This run uses the ASAP7 PDK with modified .lib files. The gates' delay, capacitance and power values were changed, so the results differ from those of the original ASAP7. The other PDK files (.lef, .gds, wire RC) are unchanged.

## src/rtl/keypad_emulator.sv

```systemverilog
// Emulated 4x4 switch matrix: presses one requested key for HOLD_CYCLES, then
// guarantees RELEASE_CYCLES of all-released gap before taking the next request.
module keypad_emulator #(
  parameter int HOLD_CYCLES    = 1_000_000,
  parameter int RELEASE_CYCLES = 500_000,
  parameter int CNT_W          = 20
) (
  input  logic       clk,
  input  logic       rst,
  input  logic [4:0] key_req,
  input  logic       req_valid,
  output logic       req_ready,
  input  logic [3:0] fila,
  output logic [3:0] columna,
  output logic       busy,
  output logic       done,
  output logic       err
);

  typedef enum logic [1:0] {IDLE, PRESS, RELEASE, REJECT} state_t;

  localparam logic [CNT_W-1:0] HOLD_LAST = CNT_W'(HOLD_CYCLES - 1);
  localparam logic [CNT_W-1:0] REL_LAST  = CNT_W'(RELEASE_CYCLES - 1);

  state_t           state_q, state_d;
  logic [CNT_W-1:0] cnt_q, cnt_d;
  logic [3:0]       cur_key_q, cur_key_d;
  logic             done_q, done_d;
  logic             err_q, err_d;
  logic             accept;

  assign accept = req_valid && (state_q == IDLE);

  always_comb begin
    state_d   = state_q;
    cnt_d     = cnt_q;
    cur_key_d = cur_key_q;
    done_d    = 1'b0;
    err_d     = 1'b0;
    case (state_q)
      IDLE: begin
        if (accept) begin
          cur_key_d = key_req[3:0];
          cnt_d     = '0;
          if (key_req[4]) begin
            state_d = REJECT;
            err_d   = 1'b1;
          end else begin
            state_d = PRESS;
          end
        end
      end
      PRESS: begin
        if (cnt_q == HOLD_LAST) begin
          state_d = RELEASE;
          cnt_d   = '0;
        end else begin
          cnt_d = cnt_q + CNT_W'(1);
        end
      end
      RELEASE: begin
        if (cnt_q == REL_LAST) begin
          state_d = IDLE;
          cnt_d   = '0;
          done_d  = 1'b1;
        end else begin
          cnt_d = cnt_q + CNT_W'(1);
        end
      end
      REJECT:  state_d = IDLE;
      default: state_d = IDLE;
    endcase
  end

  always_ff @(posedge clk or posedge rst) begin
    if (rst) begin
      state_q   <= IDLE;
      cnt_q     <= '0;
      cur_key_q <= '0;
      done_q    <= 1'b0;
      err_q     <= 1'b0;
    end else begin
      state_q   <= state_d;
      cnt_q     <= cnt_d;
      cur_key_q <= cur_key_d;
      done_q    <= done_d;
      err_q     <= err_d;
    end
  end

  // Closed switch: the target column follows its row drive with no clock in the path.
  always_comb begin
    columna = 4'b1111;
    if (state_q == PRESS) columna[cur_key_q[1:0]] = fila[cur_key_q[3:2]];
  end

  assign req_ready = (state_q == IDLE);
  assign busy      = (state_q == PRESS) || (state_q == RELEASE);
  assign done      = done_q;
  assign err       = err_q;

endmodule
```

## config.mk

```make
export PLATFORM = asap7
export DESIGN_NAME = keypad_emulator
export DESIGN_NICKNAME = d
export VERILOG_FILES = /design/src/rtl/keypad_emulator.sv
export SDC_FILE = /design/constraint.sdc
export NUM_CORES = 1
export LEC_CHECK = 0
export ABC_CLOCK_PERIOD_IN_PS = 450
export BUFFER_PORTS_ARGS = -buffer_cell BUFx2_ASAP7_75t_R
export CORE_AREA = 1 1 7.8 8
export CORNER = TC
export CTS_BUF_LIST = BUFx4_ASAP7_75t_R
export DETAILED_ROUTE_END_ITERATION = 8
export DIE_AREA = 0 0 8.8 9
export GPL_ROUTABILITY_DRIVEN = 0
export PLACE_DENSITY = 0.82
export SYNTH_ARGS = -nofsm -noshare
export SYNTH_HDL_FRONTEND = slang
export SYNTH_SLANG_ARGS = --single-unit
export TC_NLDM_LIB_FILES = /design/modified/asap7sc7p5t_AO_RVT_TT_nldm_211120.lib /design/modified/asap7sc7p5t_INVBUF_RVT_TT_nldm_220122.lib /design/modified/asap7sc7p5t_OA_RVT_TT_nldm_211120.lib /design/modified/asap7sc7p5t_SIMPLE_RVT_TT_nldm_211120.lib /design/modified/asap7sc7p5t_SEQ_RVT_TT_nldm_220123.lib
```

## constraint.sdc

```tcl
# times in ps, capacitances in fF
create_clock -name clk -period 450 [get_ports clk]
set_clock_uncertainty 10 [all_clocks]
set_input_delay 90 -clock clk [delete_from_list [all_inputs] [get_ports clk]]
set_output_delay 90 -clock clk [all_outputs]
set_load 10 [all_outputs]
```

## asap7_excerpts/config.mk

```make
# From asap7/config.mk (excerpt)
# A value set with ?= is a default, which the design's own settings replace.
export DONT_USE_CELLS          = *x1p*_ASAP7* *xp*_ASAP7*
export DONT_USE_CELLS          += SDF* ICG*
export IO_PLACER_H             ?= M4
export IO_PLACER_V             ?= M5
export PLACE_DENSITY ?= 0.60
export MIN_ROUTING_LAYER       ?= M2
export MIN_CLK_ROUTING_LAYER   ?= M4
export MAX_ROUTING_LAYER       ?= M7
```

## asap7_excerpts/tech.lef

```lef
# From asap7/lef/asap7_tech_1x_201209.lef (excerpt)
LAYER M1
  TYPE ROUTING ;
  DIRECTION VERTICAL ;
  PITCH 0.036 ;
  WIDTH 0.018 ;
END M1
LAYER M2
  TYPE ROUTING ;
  DIRECTION HORIZONTAL ;
  WIDTH 0.018 ;
  PITCH 0.045 0.036 ;
END M2
LAYER M3
  TYPE ROUTING ;
  DIRECTION VERTICAL ;
  PITCH 0.036 ;
  WIDTH 0.018 ;
END M3
LAYER M4
  TYPE ROUTING ;
  DIRECTION HORIZONTAL ;
  PITCH 0.048 ;
  WIDTH 0.024 ;
END M4
LAYER M5
  TYPE ROUTING ;
  DIRECTION VERTICAL ;
  PITCH 0.048 ;
  WIDTH 0.024 ;
END M5
LAYER M6
  TYPE ROUTING ;
  DIRECTION HORIZONTAL ;
  PITCH 0.064 ;
  WIDTH 0.032 ;
END M6
LAYER M7
  TYPE ROUTING ;
  DIRECTION VERTICAL ;
  PITCH 0.064 ;
  WIDTH 0.032 ;
  TYPE ROUTING ;
  DIRECTION VERTICAL ;
END M7
# From asap7/lef/asap7sc7p5t_28_R_1x_220121a.lef (excerpt)
SITE asap7sc7p5t
  CLASS CORE ;
  SIZE 0.054 BY 0.270 ;
END asap7sc7p5t
```

## asap7_excerpts/setRC.tcl

```tcl
# From asap7/setRC.tcl (excerpt)
# kohm/um and fF/um, for estimates until the routed wires are extracted.
set_layer_rc -layer M2 -resistance 4.62311E-02 -capacitance 1.84542E-01
set_layer_rc -layer M3 -resistance 3.63251E-02 -capacitance 1.53955E-01
set_layer_rc -layer M4 -resistance 2.03083E-02 -capacitance 1.89434E-01
set_layer_rc -layer M5 -resistance 1.93005E-02 -capacitance 1.71593E-01
set_layer_rc -layer M6 -resistance 1.18619E-02 -capacitance 1.76146E-01
set_layer_rc -layer M7 -resistance 1.25311E-02 -capacitance 1.47030E-01
set_wire_rc -signal -resistance 3.23151E-02 -capacitance 1.73323E-01
set_wire_rc -clock -resistance 5.13971E-02 -capacitance 1.44549E-01
```

## asap7_excerpts/modified/cells.lib

```liberty
/* modified .lib: these are not the original PDK's values */
/* An excerpt, not the whole library; the values are the modified ones that the flow read. Cells:
   for some kinds of gate, the type with the most total area after synthesis of the first run. Some
   cells of the worst setup path after synthesis of the first run are included. Delay tables are
   given for some arcs of that path, cut to the rows and columns near its slews and loads. Where
   several tables fit an arc's edges, the slowest sets its delay; tables that set no delay on this
   path are left out. Further tables are examples, with their first few index points only. All files
   have the units and conditions of the first. Other cells, attributes and tables are omitted. */
/* /design/modified/asap7sc7p5t_AO_RVT_TT_nldm_211120.lib (modified) */
library (asap7sc7p5t_AO_RVT_TT_nldm_211120) {
  delay_model : table_lookup;
  capacitive_load_unit (1,ff);
  leakage_power_unit : "1pW";
  time_unit : "1ps";
  voltage_unit : "1V";
  input_threshold_pct_fall : 50;
  input_threshold_pct_rise : 50;
  nom_voltage : 0.7;
  output_threshold_pct_fall : 50;
  output_threshold_pct_rise : 50;
  slew_lower_threshold_pct_fall : 10;
  slew_lower_threshold_pct_rise : 10;
  slew_upper_threshold_pct_fall : 90;
  slew_upper_threshold_pct_rise : 90;
  lu_table_template (delay_template_7x7_x1) {
    variable_1 : input_net_transition;
    variable_2 : total_output_net_capacitance;
  }
  cell (AO21x1_ASAP7_75t_R) {
    area : 0.08748;
    leakage_power () {
      value : 220.826;
    }
    pin (Y) {
      direction : output;
      function : "(A1 * A2) + (B)";
      max_capacitance : 46.08;
      timing () {
        related_pin : "A1";
        timing_sense : positive_unate;
        timing_type : combinational;
        cell_rise (delay_template_7x7_x1) {
          index_1 ("5, 10");
          index_2 ("0.72, 1.44, 2.88");
          values ( \
            "15.4822, 18.521, 24.0427", \
            "16.511, 19.5483, 25.0649" \
          );
        }
      }
    }
    pin (A1) {
      direction : input;
      capacitance : 0.656109;
    }
    pin (A2) {
      direction : input;
      capacitance : 0.672624;
    }
    pin (B) {
      direction : input;
      capacitance : 0.67347;
    }
  }
}
/* /design/modified/asap7sc7p5t_INVBUF_RVT_TT_nldm_220122.lib (modified) */
library (asap7sc7p5t_INVBUF_RVT_TT_nldm_211120) {
  lu_table_template (delay_template_7x7_x1) {
    variable_1 : input_net_transition;
    variable_2 : total_output_net_capacitance;
  }
  power_lut_template (power_template_7x7_x1) {
    variable_1 : input_transition_time;
    variable_2 : total_output_net_capacitance;
  }
  cell (BUFx2_ASAP7_75t_R) {
    area : 0.0729;
    leakage_power () {
      value : 215.553;
    }
    pin (Y) {
      direction : output;
      function : "A";
      max_capacitance : 92.16;
      timing () {
        related_pin : "A";
        timing_sense : positive_unate;
        timing_type : combinational;
        cell_rise (delay_template_7x7_x1) {
          index_1 ("5, 10");
          index_2 ("1.44, 2.88, 5.76");
          values ( \
            "17.3105, 20.6996, 26.8069", \
            "19.1276, 22.4455, 28.6647" \
          );
        }
      }
    }
    pin (A) {
      direction : input;
      capacitance : 0.694563;
    }
  }
  cell (INVx1_ASAP7_75t_R) {
    area : 0.04374;
    leakage_power () {
      value : 76.2266;
    }
    pin (Y) {
      direction : output;
      function : "!A";
      max_capacitance : 46.08;
      timing () {
        related_pin : "A";
        timing_sense : negative_unate;
        timing_type : combinational;
        cell_rise (delay_template_7x7_x1) {
          index_1 ("5, 10, 20");
          index_2 ("0.72, 1.44, 2.88");
          values ( \
            "10.0154, 14.2698, 22.5845", \
            "12.6141, 16.8431, 25.1037", \
            "16.8101, 22.1395, 30.6887" \
          );
        }
      }
      internal_power () {
        related_pin : "A";
        rise_power (power_template_7x7_x1) {
          index_1 ("5, 10, 20");
          index_2 ("0.72, 1.44, 2.88");
          values ( \
            "0.19209, 0.197116, 0.200511", \
            "0.183654, 0.188396, 0.189848", \
            "0.180697, 0.183694, 0.189652" \
          );
        }
      }
    }
    pin (A) {
      direction : input;
      capacitance : 0.675722;
    }
  }
}
/* /design/modified/asap7sc7p5t_OA_RVT_TT_nldm_211120.lib (modified) */
library (asap7sc7p5t_OA_RVT_TT_nldm_211120) {
  lu_table_template (delay_template_7x7_x1) {
    variable_1 : input_net_transition;
    variable_2 : total_output_net_capacitance;
  }
  cell (OA211x2_ASAP7_75t_R) {
    area : 0.11664;
    pin (Y) {
      direction : output;
      function : "(A1 * B * C) + (A2 * B * C)";
      max_capacitance : 92.16;
      timing () {
        related_pin : "B";
        timing_sense : positive_unate;
        timing_type : combinational;
        when : "(A1 * !A2 * C)";
        cell_rise (delay_template_7x7_x1) {
          index_1 ("20, 40");
          index_2 ("1.44, 2.88");
          values ( \
            "50.4098, 57.2408", \
            "58.2041, 64.9092" \
          );
        }
      }
    }
    pin (A1) {
      direction : input;
      capacitance : 0.497854;
    }
    pin (A2) {
      direction : input;
      capacitance : 0.527246;
    }
    pin (B) {
      direction : input;
      capacitance : 0.401688;
    }
    pin (C) {
      direction : input;
      capacitance : 0.412543;
    }
  }
  cell (OAI21x1_ASAP7_75t_R) {
    area : 0.11664;
    leakage_power () {
      value : 317.993;
    }
    pin (Y) {
      direction : output;
      function : "(!A1 * !A2) + (!B)";
      max_capacitance : 46.08;
      timing () {
        related_pin : "A2";
        timing_sense : negative_unate;
        timing_type : combinational;
        cell_rise (delay_template_7x7_x1) {
          index_1 ("20, 40, 80");
          index_2 ("0.72, 1.44, 2.88");
          values ( \
            "23.3612, 28.3944, 37.7126", \
            "29.322, 35.3296, 46.0487", \
            "37.7939, 45.128, 58.6133" \
          );
        }
      }
    }
    pin (A1) {
      direction : input;
      capacitance : 1.13465;
    }
    pin (A2) {
      direction : input;
      capacitance : 0.971547;
    }
    pin (B) {
      direction : input;
      capacitance : 1.2757;
    }
  }
}
/* /design/modified/asap7sc7p5t_SIMPLE_RVT_TT_nldm_211120.lib (modified) */
library (asap7sc7p5t_SIMPLE_RVT_TT_nldm_211120) {
  lu_table_template (delay_template_7x7_x1) {
    variable_1 : input_net_transition;
    variable_2 : total_output_net_capacitance;
  }
  power_lut_template (power_template_7x7_x1) {
    variable_1 : input_transition_time;
    variable_2 : total_output_net_capacitance;
  }
  cell (AND2x2_ASAP7_75t_R) {
    area : 0.08748;
    leakage_power () {
      value : 325.036;
    }
    pin (Y) {
      direction : output;
      function : "(A * B)";
      max_capacitance : 92.16;
      timing () {
        related_pin : "A";
        timing_sense : positive_unate;
        timing_type : combinational;
        cell_rise (delay_template_7x7_x1) {
          index_1 ("5, 10");
          index_2 ("1.44, 2.88");
          values ( \
            "21.5838, 25.5638", \
            "22.9292, 26.8972" \
          );
        }
      }
      internal_power () {
        related_pin : "B";
        rise_power (power_template_7x7_x1) {
          index_1 ("5, 10");
          index_2 ("1.44, 2.88");
          values ( \
            "0.220622, 0.23061", \
            "0.216361, 0.226239" \
          );
        }
      }
    }
    pin (A) {
      direction : input;
      capacitance : 0.628324;
    }
    pin (B) {
      direction : input;
      capacitance : 0.684219;
    }
  }
  cell (NAND2x1_ASAP7_75t_R) {
    area : 0.08748;
    leakage_power () {
      value : 184.296;
    }
    pin (Y) {
      direction : output;
      function : "(!A) + (!B)";
      max_capacitance : 46.08;
      timing () {
        related_pin : "A";
        timing_sense : negative_unate;
        timing_type : combinational;
        cell_rise (delay_template_7x7_x1) {
          index_1 ("5, 10, 20");
          index_2 ("0.72, 1.44, 2.88");
          values ( \
            "11.5186, 14.8088, 21.2263", \
            "13.4227, 16.8209, 23.217", \
            "17.4833, 20.8175, 27.2928" \
          );
        }
      }
    }
    pin (A) {
      direction : input;
      capacitance : 1.19812;
    }
    pin (B) {
      direction : input;
      capacitance : 1.1983;
    }
  }
  cell (NOR2x1_ASAP7_75t_R) {
    area : 0.08748;
    leakage_power () {
      value : 92.731;
    }
    pin (Y) {
      direction : output;
      function : "(!A * !B)";
      max_capacitance : 46.08;
      timing () {
        related_pin : "A";
        timing_sense : negative_unate;
        timing_type : combinational;
        cell_rise (delay_template_7x7_x1) {
          index_1 ("5, 10, 20");
          index_2 ("0.72, 1.44, 2.88");
          values ( \
            "11.6802, 15.211, 22.1669", \
            "13.5724, 17.1312, 24.1233", \
            "16.5768, 20.5368, 27.5664" \
          );
        }
      }
    }
    pin (A) {
      direction : input;
      capacitance : 1.21165;
    }
    pin (B) {
      direction : input;
      capacitance : 1.23079;
    }
  }
  cell (OR4x1_ASAP7_75t_R) {
    area : 0.10206;
    leakage_power () {
      value : 209.631;
    }
    pin (Y) {
      direction : output;
      function : "(A) + (B) + (C) + (D)";
      max_capacitance : 46.08;
      timing () {
        related_pin : "A";
        timing_sense : positive_unate;
        timing_type : combinational;
        cell_fall (delay_template_7x7_x1) {
          index_1 ("40, 80");
          index_2 ("2.88, 5.76");
          values ( \
            "80.88, 98.3465", \
            "95.5532, 113.539" \
          );
        }
      }
      timing () {
        related_pin : "C";
        timing_sense : positive_unate;
        timing_type : combinational;
        cell_fall (delay_template_7x7_x1) {
          index_1 ("40, 80");
          index_2 ("0.72, 1.44, 2.88, 5.76, 11.52");
          values ( \
            "67.7852, 74.2202, 84.6137, 102.03, 133.218", \
            "77.2694, 83.9919, 94.7912, 112.62, 143.967" \
          );
        }
      }
    }
    pin (A) {
      direction : input;
      capacitance : 0.61406;
    }
    pin (B) {
      direction : input;
      capacitance : 0.568411;
    }
    pin (C) {
      direction : input;
      capacitance : 0.56421;
    }
    pin (D) {
      direction : input;
      capacitance : 0.584249;
    }
  }
  cell (TIEHIx1_ASAP7_75t_R) {
    area : 0.04374;
    leakage_power () {
      value : 1.32402;
    }
    pin (H) {
      direction : output;
      function : "1";
    }
  }
  cell (XNOR2x2_ASAP7_75t_R) {
    area : 0.16038;
    leakage_power () {
      value : 449.42;
    }
    pin (Y) {
      direction : output;
      function : "(A * B) + (!A * !B)";
      max_capacitance : 92.16;
      timing () {
        related_pin : "A";
        timing_sense : positive_unate;
        timing_type : combinational;
        when : "B";
        cell_rise (delay_template_7x7_x1) {
          index_1 ("5, 10, 20");
          index_2 ("1.44, 2.88");
          values ( \
            "25.4723, 29.7711", \
            "26.8153, 31.1136", \
            "29.4304, 33.7144" \
          );
        }
      }
    }
    pin (A) {
      direction : input;
      capacitance : 0.84621;
    }
    pin (B) {
      direction : input;
      capacitance : 0.818103;
    }
  }
}
/* /design/modified/asap7sc7p5t_SEQ_RVT_TT_nldm_220123.lib (modified) */
library (asap7sc7p5t_SEQ_RVT_TT_nldm_220123) {
  lu_table_template (delay_template_7x7) {
    variable_1 : input_net_transition;
    variable_2 : total_output_net_capacitance;
  }
  power_lut_template (passive_power_template_7x1) {
    variable_1 : input_transition_time;
  }
  cell (DFFASRHQNx1_ASAP7_75t_R) {
    area : 0.37908;
    leakage_power () {
      value : 487.658;
    }
    pin (QN) {
      direction : output;
      function : "IQN";
      max_capacitance : 46.08;
      timing () {
        related_pin : "CLK";
        timing_sense : non_unate;
        timing_type : rising_edge;
        cell_fall (delay_template_7x7) {
          index_1 ("5, 10, 20");
          index_2 ("2.88, 5.76");
          values ( \
            "65.8718, 79.0324", \
            "67.5665, 80.727", \
            "70.8601, 84.0229" \
          );
        }
      }
    }
    pin (CLK) {
      direction : input;
      capacitance : 0.509189;
      internal_power () {
        when : "(!D * !RESETN * !SETN * !QN)";
        rise_power (passive_power_template_7x1) {
          index_1 ("5, 10, 20");
          values ( \
            "0.368479, 0.364469, 0.357735" \
          );
        }
      }
    }
    pin (D) {
      direction : input;
      capacitance : 0.617847;
    }
    pin (RESETN) {
      direction : input;
      capacitance : 0.813769;
    }
    pin (SETN) {
      direction : input;
      capacitance : 1.1874;
    }
    ff (IQN,IQNN) {
      clear : "!SETN";
      clocked_on : "CLK";
      next_state : "!D";
      preset : "!RESETN";
    }
  }
}
```

Results with the modified .lib:
Use of the excerpt's cells after synthesis of the first run
{"cell": "DFFASRHQNx1", "count": 28, "total_area_um2": 10.614}
{"cell": "AND2x2", "count": 13, "total_area_um2": 1.137}
{"cell": "INVx1", "count": 26, "total_area_um2": 1.137}
{"cell": "OR4x1", "count": 11, "total_area_um2": 1.123}
{"cell": "OAI21x1", "count": 8, "total_area_um2": 0.933}
{"cell": "AO21x1", "count": 10, "total_area_um2": 0.875}
{"cell": "NAND2x1", "count": 10, "total_area_um2": 0.875}
{"cell": "XNOR2x2", "count": 5, "total_area_um2": 0.802}
{"cell": "OA211x2", "count": 5, "total_area_um2": 0.583}
{"cell": "NOR2x1", "count": 5, "total_area_um2": 0.437}
{"cell": "BUFx2", "count": 2, "total_area_um2": 0.146}
{"cell": "TIEHIx1", "count": 1, "total_area_um2": 0.044}
{"cell": "other types (14)", "count": 46, "total_area_um2": 5.336}
{"cell": "all cells", "count": 170, "total_area_um2": 24.042}

Slew, load and delay along the worst setup path after synthesis of the first run
OpenSTA, ideal clock, no wires.
{"block": "synth_path_start", "path_kind": "register to register", "launch_clock_arrival_ps": 0.0}
{"cell": "DFFASRHQNx1", "pins": "CLK -> QN", "edges": "rise -> fall", "in_slew_ps": 0.0, "output_load_fF": 5.39, "cell_delay_ps": 75.7}
{"cell": "OR4x1", "pins": "A -> Y", "edges": "fall -> fall", "in_slew_ps": 53.0, "output_load_fF": 3.23, "cell_delay_ps": 87.8}
{"cell": "OR4x1", "pins": "C -> Y", "edges": "fall -> fall", "in_slew_ps": 49.9, "output_load_fF": 3.28, "cell_delay_ps": 89.6}
{"cell": "OR4x1", "pins": "C -> Y", "edges": "fall -> fall", "in_slew_ps": 50.1, "output_load_fF": 1.70, "cell_delay_ps": 78.6}
{"cell": "OAI21x1", "pins": "A2 -> Y", "edges": "fall -> rise", "in_slew_ps": 33.7, "output_load_fF": 0.40, "cell_delay_ps": 24.9}
{"cell": "OA211x2", "pins": "B -> Y", "edges": "rise -> rise", "in_slew_ps": 33.6, "output_load_fF": 0.62, "cell_delay_ps": 51.9}
{"block": "synth_path_end", "arrival_time_ps": 408.4, "required_ps": 413.5, "slack_ps": 5.1}

Results with the modified .lib:
==> results.toml, run 1 <==
[setup_path]
slowest_delay_ps = 81
required_ps = 350
cp_slowest_cell = "DFFASRHQNx1"
worstSetupEndpointType = "output port"
r2r_end = "cnt_q[16]"
r2r_cells = 5
crit_path_start_kind = "flop"
path_cells = "NAND2x1 > OA211x2 > OA21x2 > AND2x2 > NAND2x1 > BUFx2"
cp_common_cell = "NAND2x1"
reg2reg_from = "cnt_q[3]"
cp_max_fo = 5
r2r_slack_ps = 5
arrival_ps = 346
worstSetupPathType = "reg -> out"

[final_layout]
syn2layout_area_growth_pct = 22.20
fillCellCount = 261
final_util_pct = 64.48
nNetsFinal = 244
seqCellArea_um2 = 10.61
fin_cells = 280
multi_input_area_um2 = 12.10
layout_common_cells = "DFFASRHQNx1, TIEHIx1, INVx1"
n_antenna_cell = 0
drive_gt1_share_pct = 34.78

[drt]
via_count = 1773
wl_m4_um = 38
top_layer_used = "M5"
avgViaCountPerCell = 6.332
wl_um = 430
antenna_left = 0
wl_m2_um = 159
routedWlPerCell_um = 1.536
drc = 0
drtIter0Drc = 55
route.m3.wl_um = 213
dr.pass1.iters = 4

[clock_network]
cts-htree-levels = 1
cts_buffers = 3
clock_path_buffers = 2
cts.sinks = 28
cts_tree = "done"
root_buffer = "BUFx4"
clkLatencyLatePin_ps = 57
clkTransAtPathRegs_ps = 29
ctsHoldBuffers = 0

[power_and_ir_drop]
p_clk_share_pct = 11.0
finalPower_mw = 0.3466
switching_share_pct = 40.05
intPower_mw = 0.2077
power_density_nw_per_um2 = 11800
power_frac_seq_pct = 31.8
peakVddDrop_v = 0.002239
power.leakage_nw = 40.82
p_sw_mw = 0.1388
comb_power_share_pct = 57.2

[yosys]
synth_cells = 170
yosysWarnings = 1
ys_seq_area_share_pct = 44.15
synth_cell_type_count = 26
synthArstFlopShare_pct = 100.0
syn_avg_cell_area_um2 = 0.1414
synthFlopType = "DFFASRHQNx1"
syn_area_um2 = 24.04
ys_ff_latch = 28

[grt]
grt_max_degree = 29
track_usage_pct = 6.988
gr-total-overflow = 0
grt_pass1_wl_um = 716
grt_pass1_vias = 1653

[sta]
worst_pin_slew_ps = 185.8
post-route-period-util_pct = 99.08
rsz0062_at_grt = "yes"
drv_slew = 0
max_freq_mhz = 2243
finalCriticalPeriod_ps = 445.9
slew_headroom_pct = 41.94
hold_viol_final = 0
setup_viol = 0

[floorplanning]
coreArea_um2 = 45.56
rows = 25
die_w_um = 8.800
dieArea_um2 = 79.20
die_y_um = 9
start_util_pct = 52.77
io_pins = 20

[placement]
port_buffers = 19
placed_cells = 276
dp_hpwl_um = 337.6

[run_status]
status = "finished clean"

[run]
cap_violations = 0

[hold_path]
hold_end = "err"
hold_path_depth = 2
hp-start = "key_req[4]"
hold_path_class = "in -> reg"
## per-layer routing
metal,up-vias,global-route usage [%]
M3,110,14.37
M7,-,0
M6,0,0
M1,682,-
M5,0,2.868
M2,961,15.60
M4,20,1.198
## cell families after synthesis
| group | Yosys count | share of synthesized area, % |
|---|---|---|
| and+or+nand+nor | 65 | 25.71 |
| AOI/OAI and AO/OA | 40 | 19.28 |
| DFF | 28 | 44.15 |
| buffers and inverters | 28 | 5.337 |
| xor gates and xnor gates | 8 | 5.337 |
| other | 1 | 0.1819 |
## power by group through the flow
| stage | Combinational [mW] | Sequential [mW] | Clock [mW] |
|---|---|---|---|
| 6_report | 0.198 | 0.110 | 0.0382 |
| 2_1_floorplan | 0.153 | 0.117 | 0 |
| 3_5_place_dp | 0.195 | 0.113 | 0 |
| 4_1_cts | 0.196 | 0.110 | 0.0388 |
| 3_3_place_gp | 0.194 | 0.113 | 0 |
| 5_1_grt | 0.206 | 0.111 | 0.0402 |
## what timing repair did
item / 4_1_cts / 5_1_grt
setup endpoints to repair: 0 / 5
setup buffers: 0 / 1
gates resized for setup: 0 / 0
## Yosys cell counts, drive strengths merged (2+ instances only)
| cell type | n | area, um^2 |
|---|---|---|
| DFFASRHQN | 28 | 10.61 |
| INV | 26 | 1.137 |
| AND2 | 13 | 1.137 |
| OR4 | 11 | 1.123 |
| AO21 | 10 | 0.8748 |
| NAND2 | 10 | 0.8748 |
| OAI21 | 8 | 0.9331 |
| OA21 | 7 | 0.7144 |
| OR2 | 7 | 0.6998 |
| OR3 | 7 | 0.6124 |
| OR5 | 6 | 0.6998 |
| AND3 | 5 | 0.4374 |
| NOR2 | 5 | 0.4374 |
| OA211 | 5 | 0.5832 |
| XNOR2 | 5 | 0.8019 |
| AO32 | 3 | 0.3499 |
| XOR2 | 3 | 0.4811 |
| AOI21 | 2 | 0.2333 |
| BUF | 2 | 0.1458 |
| OA31 | 2 | 0.4374 |
## critical path: cells and delay by family (launching register included)
kind / cells / cell delay (ps)
and+or+nand+nor: 3 / 58
AOI/OAI and AO/OA: 2 / 107
buffers and inverters: 1 / 41
DFF: 1 / 81
## registers in the layout (all words and copies together) (netlist names)
register	count
cnt_q	20
state_q	2
done	1
cur_key_q	4
err	1
## worst max path at each step
stage	startpoint	end	slack, ps	cells after the start
2_1_floorplan	cnt_q[0]	cnt_q[16]	5	5
3_3_place_gp	cnt_q[3]	cnt_q[16]	19	5
3_5_place_dp	cnt_q[3]	cnt_q[16]	10	5
4_1_cts	cnt_q[3]	cnt_q[16]	5	5
5_1_grt	cnt_q[3]	cnt_q[16]	-2	5
6_report	cur_key_q[2]	columna[3]	4	6
## through the flow
step / TNS [ps] / hold WS, ps / worst slack, ps / area, um^2
after detailed placement: 0 / 62.58 / 10.24 / 28.99
after global placement: 0 / 62.12 / 18.70 / 28.99
after CTS: 0 / 41.67 / 4.908 / 29.29
after global routing: -5.359 / 41.29 / -2.439 / 29.38
after floorplan: 0 / 59.43 / 5.101 / 25.22
final: 0 / 42.24 / 4.138 / 29.38
## cell type report
cell class	count	area share (%)
inverter	26	3.921
sequential	28	36.13
clock buffer	3	1.042
timing repair buffer	32	8.586
tie	28	4.169
tap	50	4.963
multi-input combinational	113	41.19
No activity file was read; power rests on OpenSTA's default activity.
==> inputs of run 2 (changes only) <==
--- a/config.mk
+++ b/config.mk
@@ -5,15 +5,15 @@
 export SDC_FILE = /design/constraint.sdc
 export NUM_CORES = 1
 export LEC_CHECK = 0
-export ABC_CLOCK_PERIOD_IN_PS = 450
+export ABC_CLOCK_PERIOD_IN_PS = 520
 export BUFFER_PORTS_ARGS = -buffer_cell BUFx2_ASAP7_75t_R
-export CORE_AREA = 1 1 7.8 8
+export CORE_AREA = 1 1 7.2 7.4
 export CORNER = TC
 export CTS_BUF_LIST = BUFx4_ASAP7_75t_R
 export DETAILED_ROUTE_END_ITERATION = 8
-export DIE_AREA = 0 0 8.8 9
+export DIE_AREA = 0 0 8.2 8.4
 export GPL_ROUTABILITY_DRIVEN = 0
-export PLACE_DENSITY = 0.82
+export PLACE_DENSITY = 0.92
 export SYNTH_ARGS = -nofsm -noshare
 export SYNTH_HDL_FRONTEND = slang
 export SYNTH_SLANG_ARGS = --single-unit
==> constraint.sdc (replaced) <==
# times in ps, capacitances in fF
create_clock -name clk -period 520 [get_ports clk]
set_clock_uncertainty 10 [all_clocks]
set_input_delay 104 -clock clk [delete_from_list [all_inputs] [get_ports clk]]
set_output_delay 104 -clock clk [all_outputs]
set_load 10 [all_outputs]
Results with the modified .lib:
==> run 2 against run 1 <==
- clock-buffer cell count unchanged
- worst setup slack improved by 26 ps
- first-iteration DRC count grew 33%
- sequential power shrank 8%
- wire length is 3.7% lower
- critical endpoint is now cnt_q[16]
- utilization grew 9.7 points
- largest cell class unchanged
- non-clock buffer count is 11 lower
- via count fell by 3.5%
- critical path type is now reg -> reg
- clock power shrank 7.9%
- largest power group unchanged
- flip-flop and latch count did not move
- power fell by 18%
==> results.toml, run 2 (synthesis results as in run 1) <==
[grt]
grt_max_degree = 29
gr-total-overflow = 0
grt_pass1_wl_um = 709
grt_pass1_vias = 1579
track_usage_pct = 8.076

[setup_path]
worst-path-buf-inv = 0
arrival_ps = 535
cp_slowest_cell = "OR5x1"
required_ps = 565
cp_common_cell = "OR5x1"
path_cells = "OR5x1 > OR5x1 > OA31x2 > AO211x2 > OA211x2"
cp-startpoint = "cnt_q[0]"
crit_path_start_kind = "flop"
cp_max_fo = 11
slowest_delay_ps = 106
worstSetupPathType = "reg -> reg"
r2r_end = "cnt_q[16]"
path_delay_family = "simple AND/OR/NAND/NOR gates"
cp.depth = 5
crit_end = "cnt_q[16]"
r2r_cells = 5
r2r_slack_ps = 30
worstSetupEndpointType = "flop"
reg2reg_from = "cnt_q[0]"

[clock_network]
clkLatencyLatePin_ps = 58
cts_tree = "done"
cts_buffers = 3
cts-resized-gates = 0
clock_path_buffers = 2
ctsHoldBuffers = 0
root_buffer = "BUFx4"
cts-htree-levels = 1
cts.sinks = 28
cts.repair_timing.setup_buffer_count = 0
clkTransAtPathRegs_ps = 31

[drt]
avgViaCountPerCell = 6.432
top_layer_used = "M5"
antenna_left = 0
routedWlPerCell_um = 1.556
wl_m2_um = 141
drtIter0Drc = 73
dr.pass1.iters = 2
drc = 0
wl_um = 414
wl_m4_um = 44
route.m3.wl_um = 211
via_count = 1711

[power_and_ir_drop]
peakVddDrop_v = 0.002942
power_density_nw_per_um2 = 10040
power.leakage_nw = 38.09
finalPower_mw = 0.2845

[floorplanning]
die_y_um = 8.400
die_w_um = 8.200
io_pins = 20
dieArea_um2 = 68.88
start_util_pct = 62.89
coreArea_um2 = 38.23
rows = 23

[sta]
worst_pin_slew_ps = 115.6
post-route-period-util_pct = 94.29
hold_viol_final = 0
max_freq_mhz = 2040
setup_viol = 0
slew_headroom_pct = 63.86
drv_slew = 0
setup_tns_ps = 0
rsz0062_at_grt = "no"
finalCriticalPeriod_ps = 490.3

[run_status]
status = "finished clean"

[placement]
place_area_um2 = 27.98
port_buffers = 19
dp_hpwl_um = 315.8

[final_layout]
largest-register = "cnt_q"
fillCellCount = 192
syn2layout_area_growth_pct = 17.89
largest_reg_flops = 20
drive_gt1_share_pct = 31.36
largestRegisters = "cnt_q: 20 flops, cur_key_q: 4 flops, state_q: 2 flops"
nNetsFinal = 233
fin_area_um2 = 28.34
layout_common_cells = "DFFASRHQNx1, TIEHIx1, INVx1"
n_antenna_cell = 0

[hold_path]
hold_path_class = "in -> reg"

[run]
cap_violations = 0
-- run 2: cell count changes in the layout (fill, tap and decap cells not counted), sizes merged --
| cell | previous run | this run |
|---|---|---|
| BUF | 35 | 24 |
| INV | 26 | 27 |
-- run 2: power by group --
part	internal (mW)	switching (mW)	total [mW]	leakage, nW
Sequential	0.0841	0.0169	0.101	7.21
Clock	0.0147	0.0205	0.0352	0.642
Combinational	0.0683	0.0800	0.148	30.2
Total	0.167	0.117	0.285	38.1
-- run 2: metrics by stage --
| step | setup WS (ps) | utilization, % | hold WS (ps) | std cells |
|---|---|---|---|---|
| floorplan | 75.10 | - | 59.43 | 197 |
| global placement | 42.05 | 73.19 | 61.34 | 262 |
| detailed placement | 33.86 | 73.19 | 62.39 | 262 |
| CTS | 30.52 | 74.14 | 53.66 | 266 |
| global route | 20.13 | 74.14 | 51.41 | 266 |
| finish | 29.71 | 74.14 | 53.40 | 266 |
-- run 2: worst min-delay path by stage --
| stage | startpoint | to | slack, ps | depth (start not counted) |
|---|---|---|---|---|
| floorplan | cnt_q[12] | cnt_q[12] | 59 | 1 |
| detailed placement | cnt_q[12] | cnt_q[12] | 62 | 1 |
| global placement | cnt_q[12] | cnt_q[12] | 61 | 1 |
| CTS | key_req[4] | err | 54 | 2 |
| finish | key_req[4] | err | 53 | 2 |
| global route | key_req[4] | err | 51 | 2 |
-- run 2: routing by layer --
layer | GRT usage [%] | up-vias
M1 | - | 661
M2 | 18.46 | 898
M3 | 16.57 | 131
M4 | 1.501 | 21
M5 | 3.036 | 0
M6 | 0 | 0
M7 | 0 | -
-- run 2: cell type report --
type	count	area [um^2]	area share [%]
Clock buffer	3	0.3062	1.080
Timing Repair Buffer	21	1.560	5.504
Clock inverter	1	0.05832	0.2058
Tap cell	46	1.341	4.733
Sequential cell	28	10.61	37.45
Inverter	26	1.137	4.012
Tie cell	28	1.225	4.321
Multi-Input combinational cell	113	12.10	42.70
-- run 2: worst register-to-register path: stages (launching register included) --
cell and delay, ps:
DFFASRHQNx1 88, OR5x1 103, OR5x1 106, OA31x2 63, AO211x2 39, OA211x2 80
==> inputs of run 3 (changes only) <==
--- a/config.mk
+++ b/config.mk
@@ -13,7 +13,7 @@
 export DETAILED_ROUTE_END_ITERATION = 8
 export DIE_AREA = 0 0 8.2 8.4
 export GPL_ROUTABILITY_DRIVEN = 0
-export PLACE_DENSITY = 0.92
+export PLACE_DENSITY = 0.95
 export SYNTH_ARGS = -nofsm -noshare
 export SYNTH_HDL_FRONTEND = slang
 export SYNTH_SLANG_ARGS = --single-unit
Results with the modified .lib:
==> run 3 against run 2 <==
- via count is 0.88% higher
- clock-buffer cell count stayed put
- critical path type unchanged
- sequential power hardly changed
- global-route usage is 0.54 points lower
- sequential share of layout area is 0.13 points lower
- clock power is 2% higher
- wire length is 0.48% lower
==> results.toml, run 3 (synthesis results as in run 1) <==
[run_status]
status = "finished clean"

[final_layout]
largest_reg_flops = 20
multi_input_area_um2 = 12.10
fillCellCount = 193
syn2layout_area_growth_pct = 18.32
fin_area_um2 = 28.45
drive_gt1_share_pct = 31.67
seqCellArea_um2 = 10.61
layout_common_cells = "DFFASRHQNx1, TIEHIx1, INVx1"
nNetsFinal = 234
n_antenna_cell = 0
largestRegisters = "cnt_q: 20 flops, cur_key_q: 4 flops, state_q: 2 flops"
largest-register = "cnt_q"

[floorplanning]
io_pins = 20
dieArea_um2 = 68.88
rows = 23
die_w_um = 8.200
die_y_um = 8.400
start_util_pct = 62.89
coreArea_um2 = 38.23

[sta]
max_freq_mhz = 2034
post-route-worst-setup-slack_ps = 28.29
setup_tns_ps = 0
setup_viol = 0
rsz0062_at_grt = "no"
post-route-period-util_pct = 94.56
hold_ws_ps = 54.65
finalCriticalPeriod_ps = 491.7
worst_pin_slew_ps = 87.83
slew_headroom_pct = 72.55
drv_slew = 0
hold_viol_final = 0

[clock_network]
cts.sinks = 28
root_buffer = "BUFx4"
cts-resized-gates = 0
cts_tree = "done"
clkTransAtPathRegs_ps = 31
cts-htree-levels = 1
clock_path_buffers = 2
cts.repair_timing.setup_buffer_count = 0
cts_buffers = 3
clkLatencyLatePin_ps = 58
ctsHoldBuffers = 0

[setup_path]
cp_common_cell = "OR5x1"
slowest_delay_ps = 106
arrival_ps = 536
worstSetupPathType = "reg -> reg"
path_cells = "OR5x1 > OR5x1 > OA31x2 > AO211x2 > OA211x2"
cp_slowest_cell = "OR5x1"
worstSetupEndpointType = "flop"
cp_max_fo = 11
worst-path-buf-inv = 0
crit_path_start_kind = "flop"
required_ps = 564
path_delay_family = "simple AND/OR/NAND/NOR gates"

[grt]
grt_max_degree = 29
gr-total-overflow = 0
grt_pass1_vias = 1554
track_usage_pct = 7.538
grt_pass1_wl_um = 676

[power_and_ir_drop]
switching_share_pct = 41.14
peakVddDrop_v = 0.002980
finalPower_mw = 0.2876
power.leakage_nw = 38.33
intPower_mw = 0.1692
power_frac_seq_pct = 35.1
p_clk_share_pct = 12.4
p_sw_mw = 0.1183
comb_power_share_pct = 52.5
power_density_nw_per_um2 = 10110

[drt]
avgViaCountPerCell = 6.464
drtIter0Drc = 37
dr.pass1.iters = 3
routedWlPerCell_um = 1.543
via_count = 1726
wl_um = 412
drc = 0
antenna_left = 0

[placement]
dp_hpwl_um = 323.1
place_area_um2 = 28.07
preCtsSetupSlack_ps = 37.35
port_buffers = 19

[run]
cap_violations = 0

[hold_path]
hold_path_class = "in -> reg"
[run 3: cell types whose count changed in the layout (fill, tap and decap cells not counted)]
cell and delta:
BUFx3 +1, INVx2 -1, INVx3 +1
[run 3: power by group through the flow]
stage | clock network, mW | registers [mW] | logic (mW)
after floorplan | 0 | 0.101 | 0.132
after CTS | 0.0359 | 0.101 | 0.151
after global placement | 0 | 0.103 | 0.149
after detailed placement | 0 | 0.103 | 0.150
final | 0.0358 | 0.101 | 0.151
after global routing | 0.0377 | 0.102 | 0.156
[run 3: per-layer routing]
| layer | global-route usage, % | up-vias | routed length, um |
|---|---|---|---|
| M1 | - | 663 | - |
| M2 | 16.46 | 924 | 135 |
| M3 | 16.76 | 123 | 220 |
| M4 | 0.8403 | 16 | 41 |
| M5 | 2.584 | 0 | 16 |
| M6 | 0 | 0 | 0 |
| M7 | 0 | - | 0 |
[run 3: stage by stage]
| stage | util [%] | std cells |
|---|---|---|
| after floorplan | - | 197 |
| after global placement | 73.42 | 263 |
| after detailed placement | 73.42 | 263 |
| after CTS | 74.41 | 267 |
| after global routing | 74.41 | 267 |
| final | 74.41 | 267 |
[run 3: area by class of cell]
type	count	area share, %
clock inverters	1	0.2563
flip-flops and latches	28	37.31
repair buffers	22	5.792
multi-input cells	113	42.54
tie cells	28	4.305
clock buffers	3	1.076
inverters	26	3.998
well taps	46	4.716
[run 3: worst paths after layout]
kind | from | end | cells past startpoint | slack (ps)
max in group asynchronous | rst | cnt_q[1] | 3 | 400
worst max register to register | cnt_q[0] | cnt_q[16] | 5 | 28
worst min-delay path | key_req[4] | err | 2 | 55
worst max-delay path | cnt_q[0] | cnt_q[16] | 5 | 28
min in group asynchronous | rst | cnt_q[8] | 3 | 72
worst min register to register | cnt_q[12] | cnt_q[12] | 1 | 61
